**config.mk**
```make
export PLATFORM = ihp-sg13g2
export DESIGN_NAME = gt_multilane_phase_align
export DESIGN_NICKNAME = d
export VERILOG_FILES = /design/src/rtl/gt_multilane_phase_align.sv
export SDC_FILE = /design/constraint.sdc
export NUM_CORES = 1
export LEC_CHECK = 0
export ABC_AREA = 1
export ABC_CLOCK_PERIOD_IN_PS = 1700
export BUFFER_PORTS_ARGS = -buffer_cell sg13g2_buf_2
export CORE_MARGIN = 20
export CORE_UTILIZATION = 55
export CTS_BUF_LIST = sg13g2_buf_8 sg13g2_buf_16
export DETAILED_ROUTE_END_ITERATION = 6
export PLACE_DENSITY = 0.81
export SYNTH_ARGS = -nofsm -noshare
export SYNTH_HDL_FRONTEND = slang
export SYNTH_SLANG_ARGS = --single-unit
```
**constraint.sdc**
```tcl
create_clock -name stable_clk_i -period 1.7 [get_ports stable_clk_i]
set_input_delay 0.085 -clock stable_clk_i [delete_from_list [all_inputs] [get_ports stable_clk_i]]
set_output_delay 0.085 -clock stable_clk_i [all_outputs]
set_load 0.1 [all_outputs]
```
**src/rtl/gt_multilane_phase_align.sv**
```systemverilog
// Multi-lane GT phase alignment sequencer: master lane first, then slaves in order.
// Define GT_PHALIGN_TIMEOUT_EN to compile in the per-step timeout, retry and FAIL logic.
module gt_multilane_phase_align #(
  parameter int NUM_LANES      = 4,
  parameter int PHALIGN_EDGES  = 2,
  parameter int TIMEOUT_CYCLES = 4096,
  parameter int MAX_RETRIES    = 3,
  localparam int LW = (NUM_LANES > 1) ? $clog2(NUM_LANES) : 1
) (
  input  logic                 stable_clk_i,
  input  logic                 rst_n_i,
  input  logic                 run_phalignment_i,
  input  logic                 recclkstable_i,
  output logic [NUM_LANES-1:0] dlysreset_o,
  input  logic [NUM_LANES-1:0] dlysresetdone_i,
  input  logic [NUM_LANES-1:0] phaligndone_i,
  output logic [NUM_LANES-1:0] lane_done_o,
  output logic [LW-1:0]        cur_lane_o,
  output logic                 phase_alignment_done_o,
  output logic                 timeout_o
);

  if (NUM_LANES < 1 || NUM_LANES > 16 ||
      PHALIGN_EDGES < 1 || PHALIGN_EDGES > 3 ||
      TIMEOUT_CYCLES < 16 ||
      MAX_RETRIES < 0 || MAX_RETRIES > 7) begin : g_bad_cfg
    $error("gt_multilane_phase_align: parameter out of range");
  end

  typedef enum logic [2:0] {
    S_INIT, S_RST, S_WAIT_RST, S_COUNT,
    S_NEXT, S_DONE, S_FAIL
  } state_t;

  state_t state_q, state_d;

  logic [NUM_LANES-1:0] drd_s1, drd_s2;
  logic [NUM_LANES-1:0] pd_s1, pd_s2, pd_s3;
  logic [NUM_LANES-1:0] pd_rise;
  logic [1:0]           edge_cnt;
  logic                 run_ok;
  logic                 cur_drd;
  logic                 cur_rise;
  logic                 last_lane;
  logic                 tmo;
  logic                 retry_ok;
  logic [NUM_LANES-1:0] cur_oh;

  assign run_ok    = run_phalignment_i & recclkstable_i;
  assign cur_drd   = drd_s2[cur_lane_o];
  assign cur_rise  = pd_rise[cur_lane_o];
  assign last_lane = (cur_lane_o == LW'(NUM_LANES - 1));
  assign cur_oh    = NUM_LANES'(1) << cur_lane_o;

  always_ff @(posedge stable_clk_i or negedge rst_n_i) begin
    if (!rst_n_i) begin
      drd_s1  <= '0;
      drd_s2  <= '0;
      pd_s1   <= '0;
      pd_s2   <= '0;
      pd_s3   <= '0;
      pd_rise <= '0;
    end else begin
      drd_s1  <= dlysresetdone_i;
      drd_s2  <= drd_s1;
      pd_s1   <= phaligndone_i;
      pd_s2   <= pd_s1;
      pd_s3   <= pd_s2;
      pd_rise <= pd_s2 & ~pd_s3;
    end
  end

`ifdef GT_PHALIGN_TIMEOUT_EN
  localparam int TW = $clog2(TIMEOUT_CYCLES);

  logic [TW-1:0] timer;
  logic [2:0]    retries;

  assign tmo      = (timer == TW'(TIMEOUT_CYCLES - 1));
  assign retry_ok = (retries < 3'(MAX_RETRIES));

  always_ff @(posedge stable_clk_i or negedge rst_n_i) begin
    if (!rst_n_i) begin
      timer     <= '0;
      retries   <= '0;
      timeout_o <= 1'b0;
    end else if (!run_ok) begin
      timer     <= '0;
      retries   <= '0;
      timeout_o <= 1'b0;
    end else begin
      timeout_o <= (state_d == S_FAIL);
      case (state_q)
        S_INIT: begin
          timer   <= '0;
          retries <= '0;
        end
        S_RST: timer <= '0;
        S_WAIT_RST, S_COUNT: begin
          if (tmo) begin
            timer <= '0;
            if (retry_ok) retries <= retries + 3'd1;
          end else begin
            timer <= timer + TW'(1);
          end
        end
        S_NEXT: retries <= '0;
        default: ;
      endcase
    end
  end
`else
  assign tmo       = 1'b0;
  assign retry_ok  = 1'b0;
  assign timeout_o = 1'b0;
`endif

  always_ff @(posedge stable_clk_i or negedge rst_n_i) begin
    if (!rst_n_i) state_q <= S_INIT;
    else          state_q <= state_d;
  end

  always_comb begin
    state_d = state_q;
    unique case (state_q)
      S_INIT:     if (run_ok) state_d = S_RST;
      S_RST:      state_d = S_WAIT_RST;
      S_WAIT_RST: begin
        if (tmo)          state_d = retry_ok ? S_RST : S_FAIL;
        else if (cur_drd) state_d = S_COUNT;
      end
      // a timeout pre-empts any edge landing in the same cycle
      S_COUNT: begin
        if (tmo) state_d = retry_ok ? S_RST : S_FAIL;
        else if (edge_cnt == 2'(PHALIGN_EDGES)) state_d = S_NEXT;
      end
      S_NEXT:     state_d = last_lane ? S_DONE : S_RST;
      S_DONE:     state_d = S_DONE;
      S_FAIL:     state_d = S_FAIL;
      default:    state_d = S_INIT;
    endcase
    if (!run_ok) state_d = S_INIT;
  end

  always_ff @(posedge stable_clk_i or negedge rst_n_i) begin
    if (!rst_n_i) begin
      cur_lane_o             <= '0;
      edge_cnt               <= '0;
      dlysreset_o            <= '0;
      lane_done_o            <= '0;
      phase_alignment_done_o <= 1'b0;
    end else if (!run_ok) begin
      cur_lane_o             <= '0;
      edge_cnt               <= '0;
      dlysreset_o            <= '0;
      lane_done_o            <= '0;
      phase_alignment_done_o <= 1'b0;
    end else begin
      dlysreset_o <= (state_q == S_RST) ? cur_oh : '0;
      phase_alignment_done_o <= (state_d == S_DONE);
      case (state_q)
        S_INIT: begin
          cur_lane_o <= '0;
          edge_cnt   <= '0;
        end
        S_RST: edge_cnt <= '0;
        S_COUNT: begin
          if (!tmo && cur_rise && edge_cnt != 2'd3)
            edge_cnt <= edge_cnt + 2'd1;
          if (!tmo && edge_cnt == 2'(PHALIGN_EDGES))
            lane_done_o[cur_lane_o] <= 1'b1;
        end
        S_NEXT: if (!last_lane) cur_lane_o <= cur_lane_o + LW'(1);
        default: ;
      endcase
    end
  end

endmodule
```
==> impl_metrics.toml, run 1 <==
[outcome]
status = "complete, no violations"

[logic_synthesis]
synth.area.top_cells = "dfrbpq_1 72%, nor2_1 4.5%, nand2_1 4.2%, a21oi_1 3.6%, nand3_1 3.3%"
yosys_warnings = 1
ys_types = 21
syn-cell-area_mm2 = 0.00274
syn_nets = 147
synth_top_area_share_pct = 71.6
synth_area_per_cell_um2 = 20.3
synth_top_area_cell = "dfrbpq_1"
yosysSeqAreaShare_pct = 71.6
synth-seq-cells = 40
postSynthCellCount = 135

[route]
metal4_wirelength_um = 144
avgViaCountPerCell = 5.58
dr.pass1.iters = 4
route.metal3.wl_um = 1720
antenna_left = 0
drt-initial-drc-count = 63
vias = 998
wl_per_cell_um = 22.3
routed_wl_um = 4000
wl_metal2_um = 2130
remaining_drc_errors = 0

[die]
ios = 24
tap_cells = 0
fp.coreArea_mm2 = 0.00450
die_x_um = 111
start_util_pct = 60.8
die_area_mm2 = 0.0122
rows = 17
die_h_um = 111

[clock_tree]
clockRootBuffer = "buf_8"
numCtsBuffers = 9
cts_hold_buf = 0
clk_pin_slew_ns = 0.03
cts_tree = "built"
clockBufferDepth = 2
cts_setup_buffers = 0
clkSinkCount = 40
htreeDepth = 3
clk_latency_ns = 0.16
cts_resized = 0

[power_and_ir_drop]
vdd_ir_drop_max_mv = 8.21
leakagePower_nw = 99.1
powerDensity_mw_per_mm2 = 596

[timing]
setup_viol = 0
worst_pin_slew_ns = 0.217
hold_violations = 0
drv_fanout = 0
fin_tns_setup_ns = 0
drv_slew = 0
min_period_over_period_pct = 59.1
fin_ws_ns = 0.696
slew_headroom_pct = 91.3
rsz0062_at_grt = "no"
max_freq_mhz = 996
min_period_ns = 1.00
fin_skew_ns = 0.00186

[global_route]
track_usage_pct = 4.86
antenna_found_initial = 0
grt_pass1_vias = 1048
gr-total-overflow = 0
grt_pass1_wl_um = 6460
grt_max_degree = 9

[worst_setup_path]
path_class = "flop to flop"
critPathCaptureType = "flop"
arrival_ns = 1.05
worstSetupStartpointType = "flop"
required_ns = 1.74
path_max_fanout = 8

[cells_and_area]
fin_util_pct = 73.2
n_antenna_cell = 0
area_growth_pct = 20.5
drive_above_1_share_pct = 22.3
final_area_mm2 = 0.00330
fillers = 186
fin_nets = 193

[placement]
routabilityCongestion = 0.495
placed_area_mm2 = 0.00299
portBuffers = 22
dp_hpwl_um = 2990
pre_cts_slack_ns = 0.704

[run]
cap_violations = 0

[min_path]
hold_class = "input pin to flop"
per-stage QoR:
step / total power [mW] / hold slack (ns) / std cells
5_1_grt: 2.01 / 0.000323 / 179
3_3_place_gp: 1.36 / 0.176 / 164
4_1_cts: 1.97 / 0.00232 / 173
3_5_place_dp: 1.36 / 0.177 / 164
2_1_floorplan: 1.33 / 0.117 / 135
6_report: 1.97 / 0.0123 / 179
cell families after synthesis:
group,after synthesis,synth area share (%)
xor+xnor,1,0.530
buf+inv,17,3.71
simple gates,62,19.2
compound gates,14,4.70
flops,40,71.6
other cells,1,0.265
worst paths after layout:
kind,startpoint,end,slack [ns],cells past startpoint
max reg2reg,cur_lane_o[1],edge_cnt[0],0.70,9
min in group asynchronous,rst_n_i,edge_cnt[1],0.16,1
max in group asynchronous,rst_n_i,lane_done_o[1],1.03,3
max,cur_lane_o[1],edge_cnt[0],0.70,9
min reg2reg,pd_s1[1],pd_s2[1],0.19,0
min,phaligndone_i[0],pd_s1[0],0.01,1
sequential cells by signal, indices dropped and copies added, names as in the netlist:
signal / count
pd_s3: 4
dlysreset_o: 4
cur_lane_o: 2
phase_alignment_done_o: 1
lane_done_o: 4
drd_s2: 4
pd_s1: 4
pd_s2: 4
state_q: 3
drd_s1: 4
edge_cnt: 2
pd_rise: 4
synthesized netlist by cell type:
cell / number
xor2_1: 1
a21oi_1: 11
dfrbpq_1: 40
inv_1: 14
nor2b_1: 8
tielo: 1
o21ai_1: 2
a22oi_1: 1
inv_2: 1
nor2_2: 2
nor3_1: 1
nand4_1: 1
nor2b_2: 2
buf_1: 1
nor2_1: 17
inv_4: 1
nand3_1: 10
nand2_1: 16
nor3_2: 1
nand2_2: 2
nand2b_1: 2
worst max-delay path, cell delays in order (launching register included):
cell	delay, ns
dfrbpq_1	0.17
buf_1	0.13
inv_1	0.08
nand2_1	0.14
nor2b_1	0.09
nor2_1	0.05
nand2_1	0.04
nand2_1	0.07
nand3_1	0.05
nand2_1	0.05
layout by cell type (no fill, tap or decap), drive strengths merged:
master / netlist / layout
dfrbpq: 40 / 40
buf: 1 / 39
nor2: 19 / 19
nand2: 18 / 18
inv: 16 / 16
a21oi: 11 / 11
nand3: 10 / 10
nor2b: 10 / 10
dlygate4sd3: 0 / 6
o21ai: 2 / 2
nand2b: 2 / 2
nor3: 2 / 2
nand4: 1 / 1
a22oi: 1 / 1
xor2: 1 / 1
tielo: 1 / 1
area by class of cell:
| class | count | area, µm² | share of cell area [%] |
|---|---|---|---|
| clock buffers | 9 | 212 | 6.44 |
| inverters | 16 | 94.3 | 2.86 |
| multi-input cells | 77 | 670 | 20.3 |
| flip-flops and latches | 40 | 1960 | 59.4 |
| tie cells | 1 | 7.26 | 0.220 |
| repair buffers | 36 | 356 | 10.8 |
layer usage:
layer | vias up | GRT usage, % | part of all wire [%]
Metal3 | 32 | 7.91 | 43
Metal1 | 548 | - | -
Metal5 | - | 0 | 0
Metal4 | 0 | 0.117 | 3.6
Metal2 | 418 | 11.9 | 53
power by group:
part	switching, mW	internal (mW)	total [mW]
combinational	0.0385	0.0261	0.0646
clock	0.217	0.388	0.605
sequential	0.00667	1.29	1.30
total	0.262	1.70	1.97
(Power assumes the default switching activity.)
==> inputs of run 2 (changes only) <==
- ABC_CLOCK_PERIOD_IN_PS: 1700 -> 900
- CORE_UTILIZATION: 55 -> 49
- PLACE_DENSITY: 0.81 -> 0.76
- clock period: 1.7 -> 0.9 ns (I/O delays scaled with it)
==> impl_metrics.toml, run 2 (synthesized netlist as in run 1, its figures left out) <==
[timing]
hold_violations = 0
slew_headroom_pct = 91.1
max_freq_mhz = 1130
fin_tns_setup_ns = 0
min_period_over_period_pct = 98.1
fin_worst_hold_slack_ns = 0.0516
rsz0062_at_grt = "yes"
fin_skew_ns = 0.00266
drv_slew = 0
drv_fanout = 0
min_period_ns = 0.883
fin_ws_ns = 0.0169
setup_viol = 0
worst_pin_slew_ns = 0.222

[placement]
dp_hpwl_um = 3070
pre_cts_slack_ns = -0.000249
portBuffers = 22
routabilityCongestion = 0.509
placed_cells = 169

[cells_and_area]
mostFrequentLayoutCells = "37 x dfrbpq_1, 25 x buf_2, 19 x inv_1"
regArea_mm2 = 0.00197
fin_nets = 203
area_growth_pct = 27.0
fillers = 250
n_antenna_cell = 0
final_cells = 196
layout_commonest_cell = "dfrbpq_1"
multi_input_area_um2 = 688
drive_above_1_share_pct = 27.6

[worst_setup_path]
path_class = "flop to flop"
critPathCaptureType = "flop"
worstSetupStartpointType = "flop"
path_cells = "inv_2, nand2_2, nor2b_1, nor2_1, nand2_1, nand2_1, nand3_1, nand2_1"
crit_top_cell = "nand2_1"
cpPeakStageDelay_ns = 0.24
crit_slowest_cell = "dfrbpq_2"
path_max_fanout = 8
arrival_ns = 0.93
required_ns = 0.95

[min_path]
hold_class = "input pin to flop"

[clock_tree]
cts_tree = "built"
clockBufferDepth = 2
numCtsBuffers = 9
clk_pin_slew_ns = 0.02
clk_latency_ns = 0.17
clockRootBuffer = "buf_8"
clkSinkCount = 40
htreeDepth = 3

[global_route]
grt_max_degree = 9
antenna_found_initial = 0
grt_pass1_vias = 1097
gr-total-overflow = 0
track_usage_pct = 4.81
grt_pass1_wl_um = 6540

[route]
drt-initial-drc-count = 39
remaining_drc_errors = 0
avgViaCountPerCell = 5.61
wl_per_cell_um = 22.4
routed_wl_um = 4400
vias = 1100
antenna_left = 0
dr.pass1.iters = 4

[power_and_ir_drop]
pwr-share-clk_pct = 31.9
powerDensity_mw_per_mm2 = 1090
swShare_pct = 14.4
vdd_ir_drop_max_mv = 16.2
finalPower_mw = 3.81
p_seq_share_pct = 64.5
intPower_mw = 3.26
leakagePower_nw = 142
combPwrFrac_pct = 3.7
p_switching_mw = 0.548

[run]
cap_violations = 0

[die]
die_h_um = 115
die_area_mm2 = 0.0132
ios = 24
die_x_um = 115
rows = 19
fp.coreArea_mm2 = 0.00534
tap_cells = 0
start_util_pct = 51.2

[outcome]
status = "complete, no violations"
==> run 2: cell types whose count changed in the layout (fill, tap and decap cells not counted), sizes merged <==
cell / previous run / this run
buf: 39 / 47
dlygate4sd3: 6 / 8
inv: 16 / 23
==> run 2: cell type report <==
cell class	instances	area share, %
clock buffer	9	6.11
multi-input combinational	77	19.8
tie	1	0.209
timing repair buffer	46	13.5
sequential	40	56.5
inverter	16	2.82
clock inverter	7	1.10
==> run 2: what timing repair did <==
action,4_1_cts,5_1_grt
hold buffers,8,0
pin swaps,2,5
setup buffers,1,2
setup endpoints to repair,2,5
endpoints found under the hold margin,8,0
gates resized for setup,0,8
==> run 2: per-layer routing <==
layer / part of all wire, % / wire length [µm] / vias up / track usage [%]
Metal1: - / - / 580 / -
Metal2: 57 / 2490 / 488 / 13.3
Metal3: 39 / 1710 / 32 / 6.62
Metal4: 4.6 / 201 / 0 / 0.150
Metal5: 0 / 0 / - / 0
==> run 2: path summary, 6_finish.rpt <==
path | startpoint | endpoint | slack [ns] | cells past startpoint
worst max-delay path | cur_lane_o[1] | edge_cnt[0] | 0.02 | 8
worst min-delay path | run_phalignment_i | lane_done_o[2] | 0.05 | 3
worst max register to register | cur_lane_o[1] | edge_cnt[0] | 0.02 | 8
worst min register to register | pd_s1[1] | pd_s2[1] | 0.19 | 0
max in group asynchronous | rst_n_i | drd_s1[2] | 0.50 | 3
min in group asynchronous | rst_n_i | state_q[0] | 0.11 | 1
==> run 2: through the flow <==
step | area [µm²] | utilization (%)
CTS | 3440 | 64.3
detailed placement | 3050 | 57.1
finish | 3480 | 65.1
global placement | 3050 | 57.1
floorplan | 2740 | -
global route | 3480 | 65.1
==> run 2: worst max-delay path, delay by kind of cell (launching register included) <==
family / cells / cell delay (ns)
simple gates: 7 / 0.48
buf+inv: 1 / 0.06
flops: 1 / 0.24
==> run 2: power by group through the flow <==
stage / logic, mW / registers [mW] / clock network [mW]
floorplan: 0.0439 / 2.47 / 0
global placement: 0.110 / 2.47 / 0
detailed placement: 0.114 / 2.47 / 0
CTS: 0.137 / 2.45 / 1.24
global route: 0.151 / 2.45 / 1.31
finish: 0.140 / 2.45 / 1.21
==> inputs of run 3 (changes only) <==
- GPL_TIMING_DRIVEN: default -> 0
==> impl_metrics.toml, run 3 (synthesized netlist as in run 1, its figures left out) <==
[route]
remaining_drc_errors = 0
antenna_left = 0
avgViaCountPerCell = 5.51
wl_per_cell_um = 22.1
routed_wl_um = 4390
dr.pass1.iters = 4
drt-initial-drc-count = 68
vias = 1097

[timing]
max_freq_mhz = 1120
setup_viol = 0
drv_slew = 0
fin_ws_ns = 0.00907
rsz0062_at_grt = "yes"
worst_pin_slew_ns = 0.232
min_period_ns = 0.891
min_period_over_period_pct = 99.0
slew_headroom_pct = 90.7
hold_violations = 0
fin_skew_ns = 0.00141
drv_fanout = 0

[cells_and_area]
n_antenna_cell = 0
fin_nets = 207
mostFrequentLayoutCells = "36 x dfrbpq_1, 22 x buf_2, 18 x buf_1"
area_growth_pct = 29.6
fillers = 247
layout_commonest_cell = "dfrbpq_1"
final_area_mm2 = 0.00355
drive_above_1_share_pct = 31.7

[power_and_ir_drop]
powerDensity_mw_per_mm2 = 1080
leakagePower_nw = 139
vdd_ir_drop_max_mv = 7.96

[die]
die_area_mm2 = 0.0132
start_util_pct = 51.2
rows = 19
die_h_um = 115
die_x_um = 115
ios = 24
tap_cells = 0
fp.coreArea_mm2 = 0.00534

[global_route]
grt_max_degree = 9
gr-total-overflow = 0
antenna_found_initial = 0
grt_pass1_wl_um = 6760
grt_pass1_vias = 1095
track_usage_pct = 4.94

[worst_setup_path]
critPathCaptureType = "flop"
crit_path_start = "state_q[0]"
cpPeakStageDelay_ns = 0.20
arrival_ns = 0.93
endpoint = "lane_done_o[2]"
rr_worst_depth = 7
required_ns = 0.94
r2r_end = "lane_done_o[2]"
path_max_fanout = 5
crit_top_cell = "nor2_2"
r2r_setup_slack_ns = 0.009
path_cells = "inv_4, nor2_2, nand2_2, nor2_2, buf_1, nand2b_1, a21oi_1"
crit_slowest_cell = "dfrbpq_2"
reg2reg_from = "state_q[0]"
path_class = "flop to flop"
worstSetupStartpointType = "flop"

[placement]
dp_hpwl_um = 3040
placed_area_mm2 = 0.00302
portBuffers = 22
routabilityCongestion = 0.506
pre_cts_slack_ns = -0.127

[run]
cap_violations = 0

[clock_tree]
clockBufferDepth = 2
clk_pin_slew_ns = 0.03
clockRootBuffer = "buf_8"
clkSinkCount = 40
cts_tree = "built"
htreeDepth = 3
clk_latency_ns = 0.17
numCtsBuffers = 9

[min_path]
hold_class = "input pin to flop"

[outcome]
status = "complete, no violations"
==> run 3: worst min path at each step <==
stage / from / to / cells past startpoint
final: run_phalignment_i / cur_lane_o[0] / 3
after global routing: run_phalignment_i / cur_lane_o[0] / 3
after global placement: phaligndone_i[0] / pd_s1[0] / 1
after detailed placement: dlysresetdone_i[0] / drd_s1[0] / 1
after floorplan: dlysresetdone_i[0] / drd_s1[0] / 0
after CTS: run_phalignment_i / cur_lane_o[0] / 3
==> run 3: through the flow <==
stage | hold WS, ns | cells | TNS [ns] | utilization, % | power [mW]
CTS | 0.0522 | 194 | 0 | 64.6 | 3.83
global placement | 0.136 | 157 | 0 | 55.1 | 2.56
finish | 0.0640 | 199 | 0 | 66.4 | 3.82
detailed placement | 0.136 | 167 | -0.329 | 56.4 | 2.58
global route | 0.0541 | 199 | -0.166 | 66.4 | 3.92
floorplan | 0.0772 | 135 | 0 | - | 2.52
==> run 3: final cells by class <==
| class | count | area, µm² | share of cell area (%) |
|---|---|---|---|
| plain buffers | 1 | 7.26 | 0.204 |
| clock buffers | 9 | 212 | 5.98 |
| clock inverters | 6 | 32.7 | 0.920 |
| inverters | 16 | 103 | 2.91 |
| multi-input cells | 77 | 719 | 20.2 |
| flip-flops and latches | 40 | 1970 | 55.4 |
| tie cells | 1 | 7.26 | 0.204 |
| repair buffers | 49 | 501 | 14.1 |
==> run 3: timing repair <==
action,in CTS,in global routing
endpoints found under the setup margin,5,9
gates resized for setup,8,16
setup buffers,4,5
hold buffers,8,0
pin swaps,2,8
endpoints found under the hold margin,8,0
==> run 3: report_power, final <==
group	internal (mW)	switching, mW
Sequential	2.44	0.0127
Clock	0.754	0.474
Combinational	0.0617	0.0786
Total	3.25	0.565
==> run 3: worst max-delay path, delay by kind of cell, from the launching register on <==
family,cells,cell delay [ns]
and+or+nand+nor,4,0.37
AOI/OAI and AO/OA,1,0.07
DFF,1,0.20
buffers and inverters,2,0.13
==> run 3: per-layer routing <==
| metal | track usage (%) | routed length [µm] | up-vias |
|---|---|---|---|
| Metal3 | 6.99 | 1710 | 41 |
| Metal1 | - | - | 587 |
| Metal5 | 0 | 0 | - |
| Metal4 | 0 | 164 | 0 |
| Metal2 | 13.6 | 2520 | 469 |
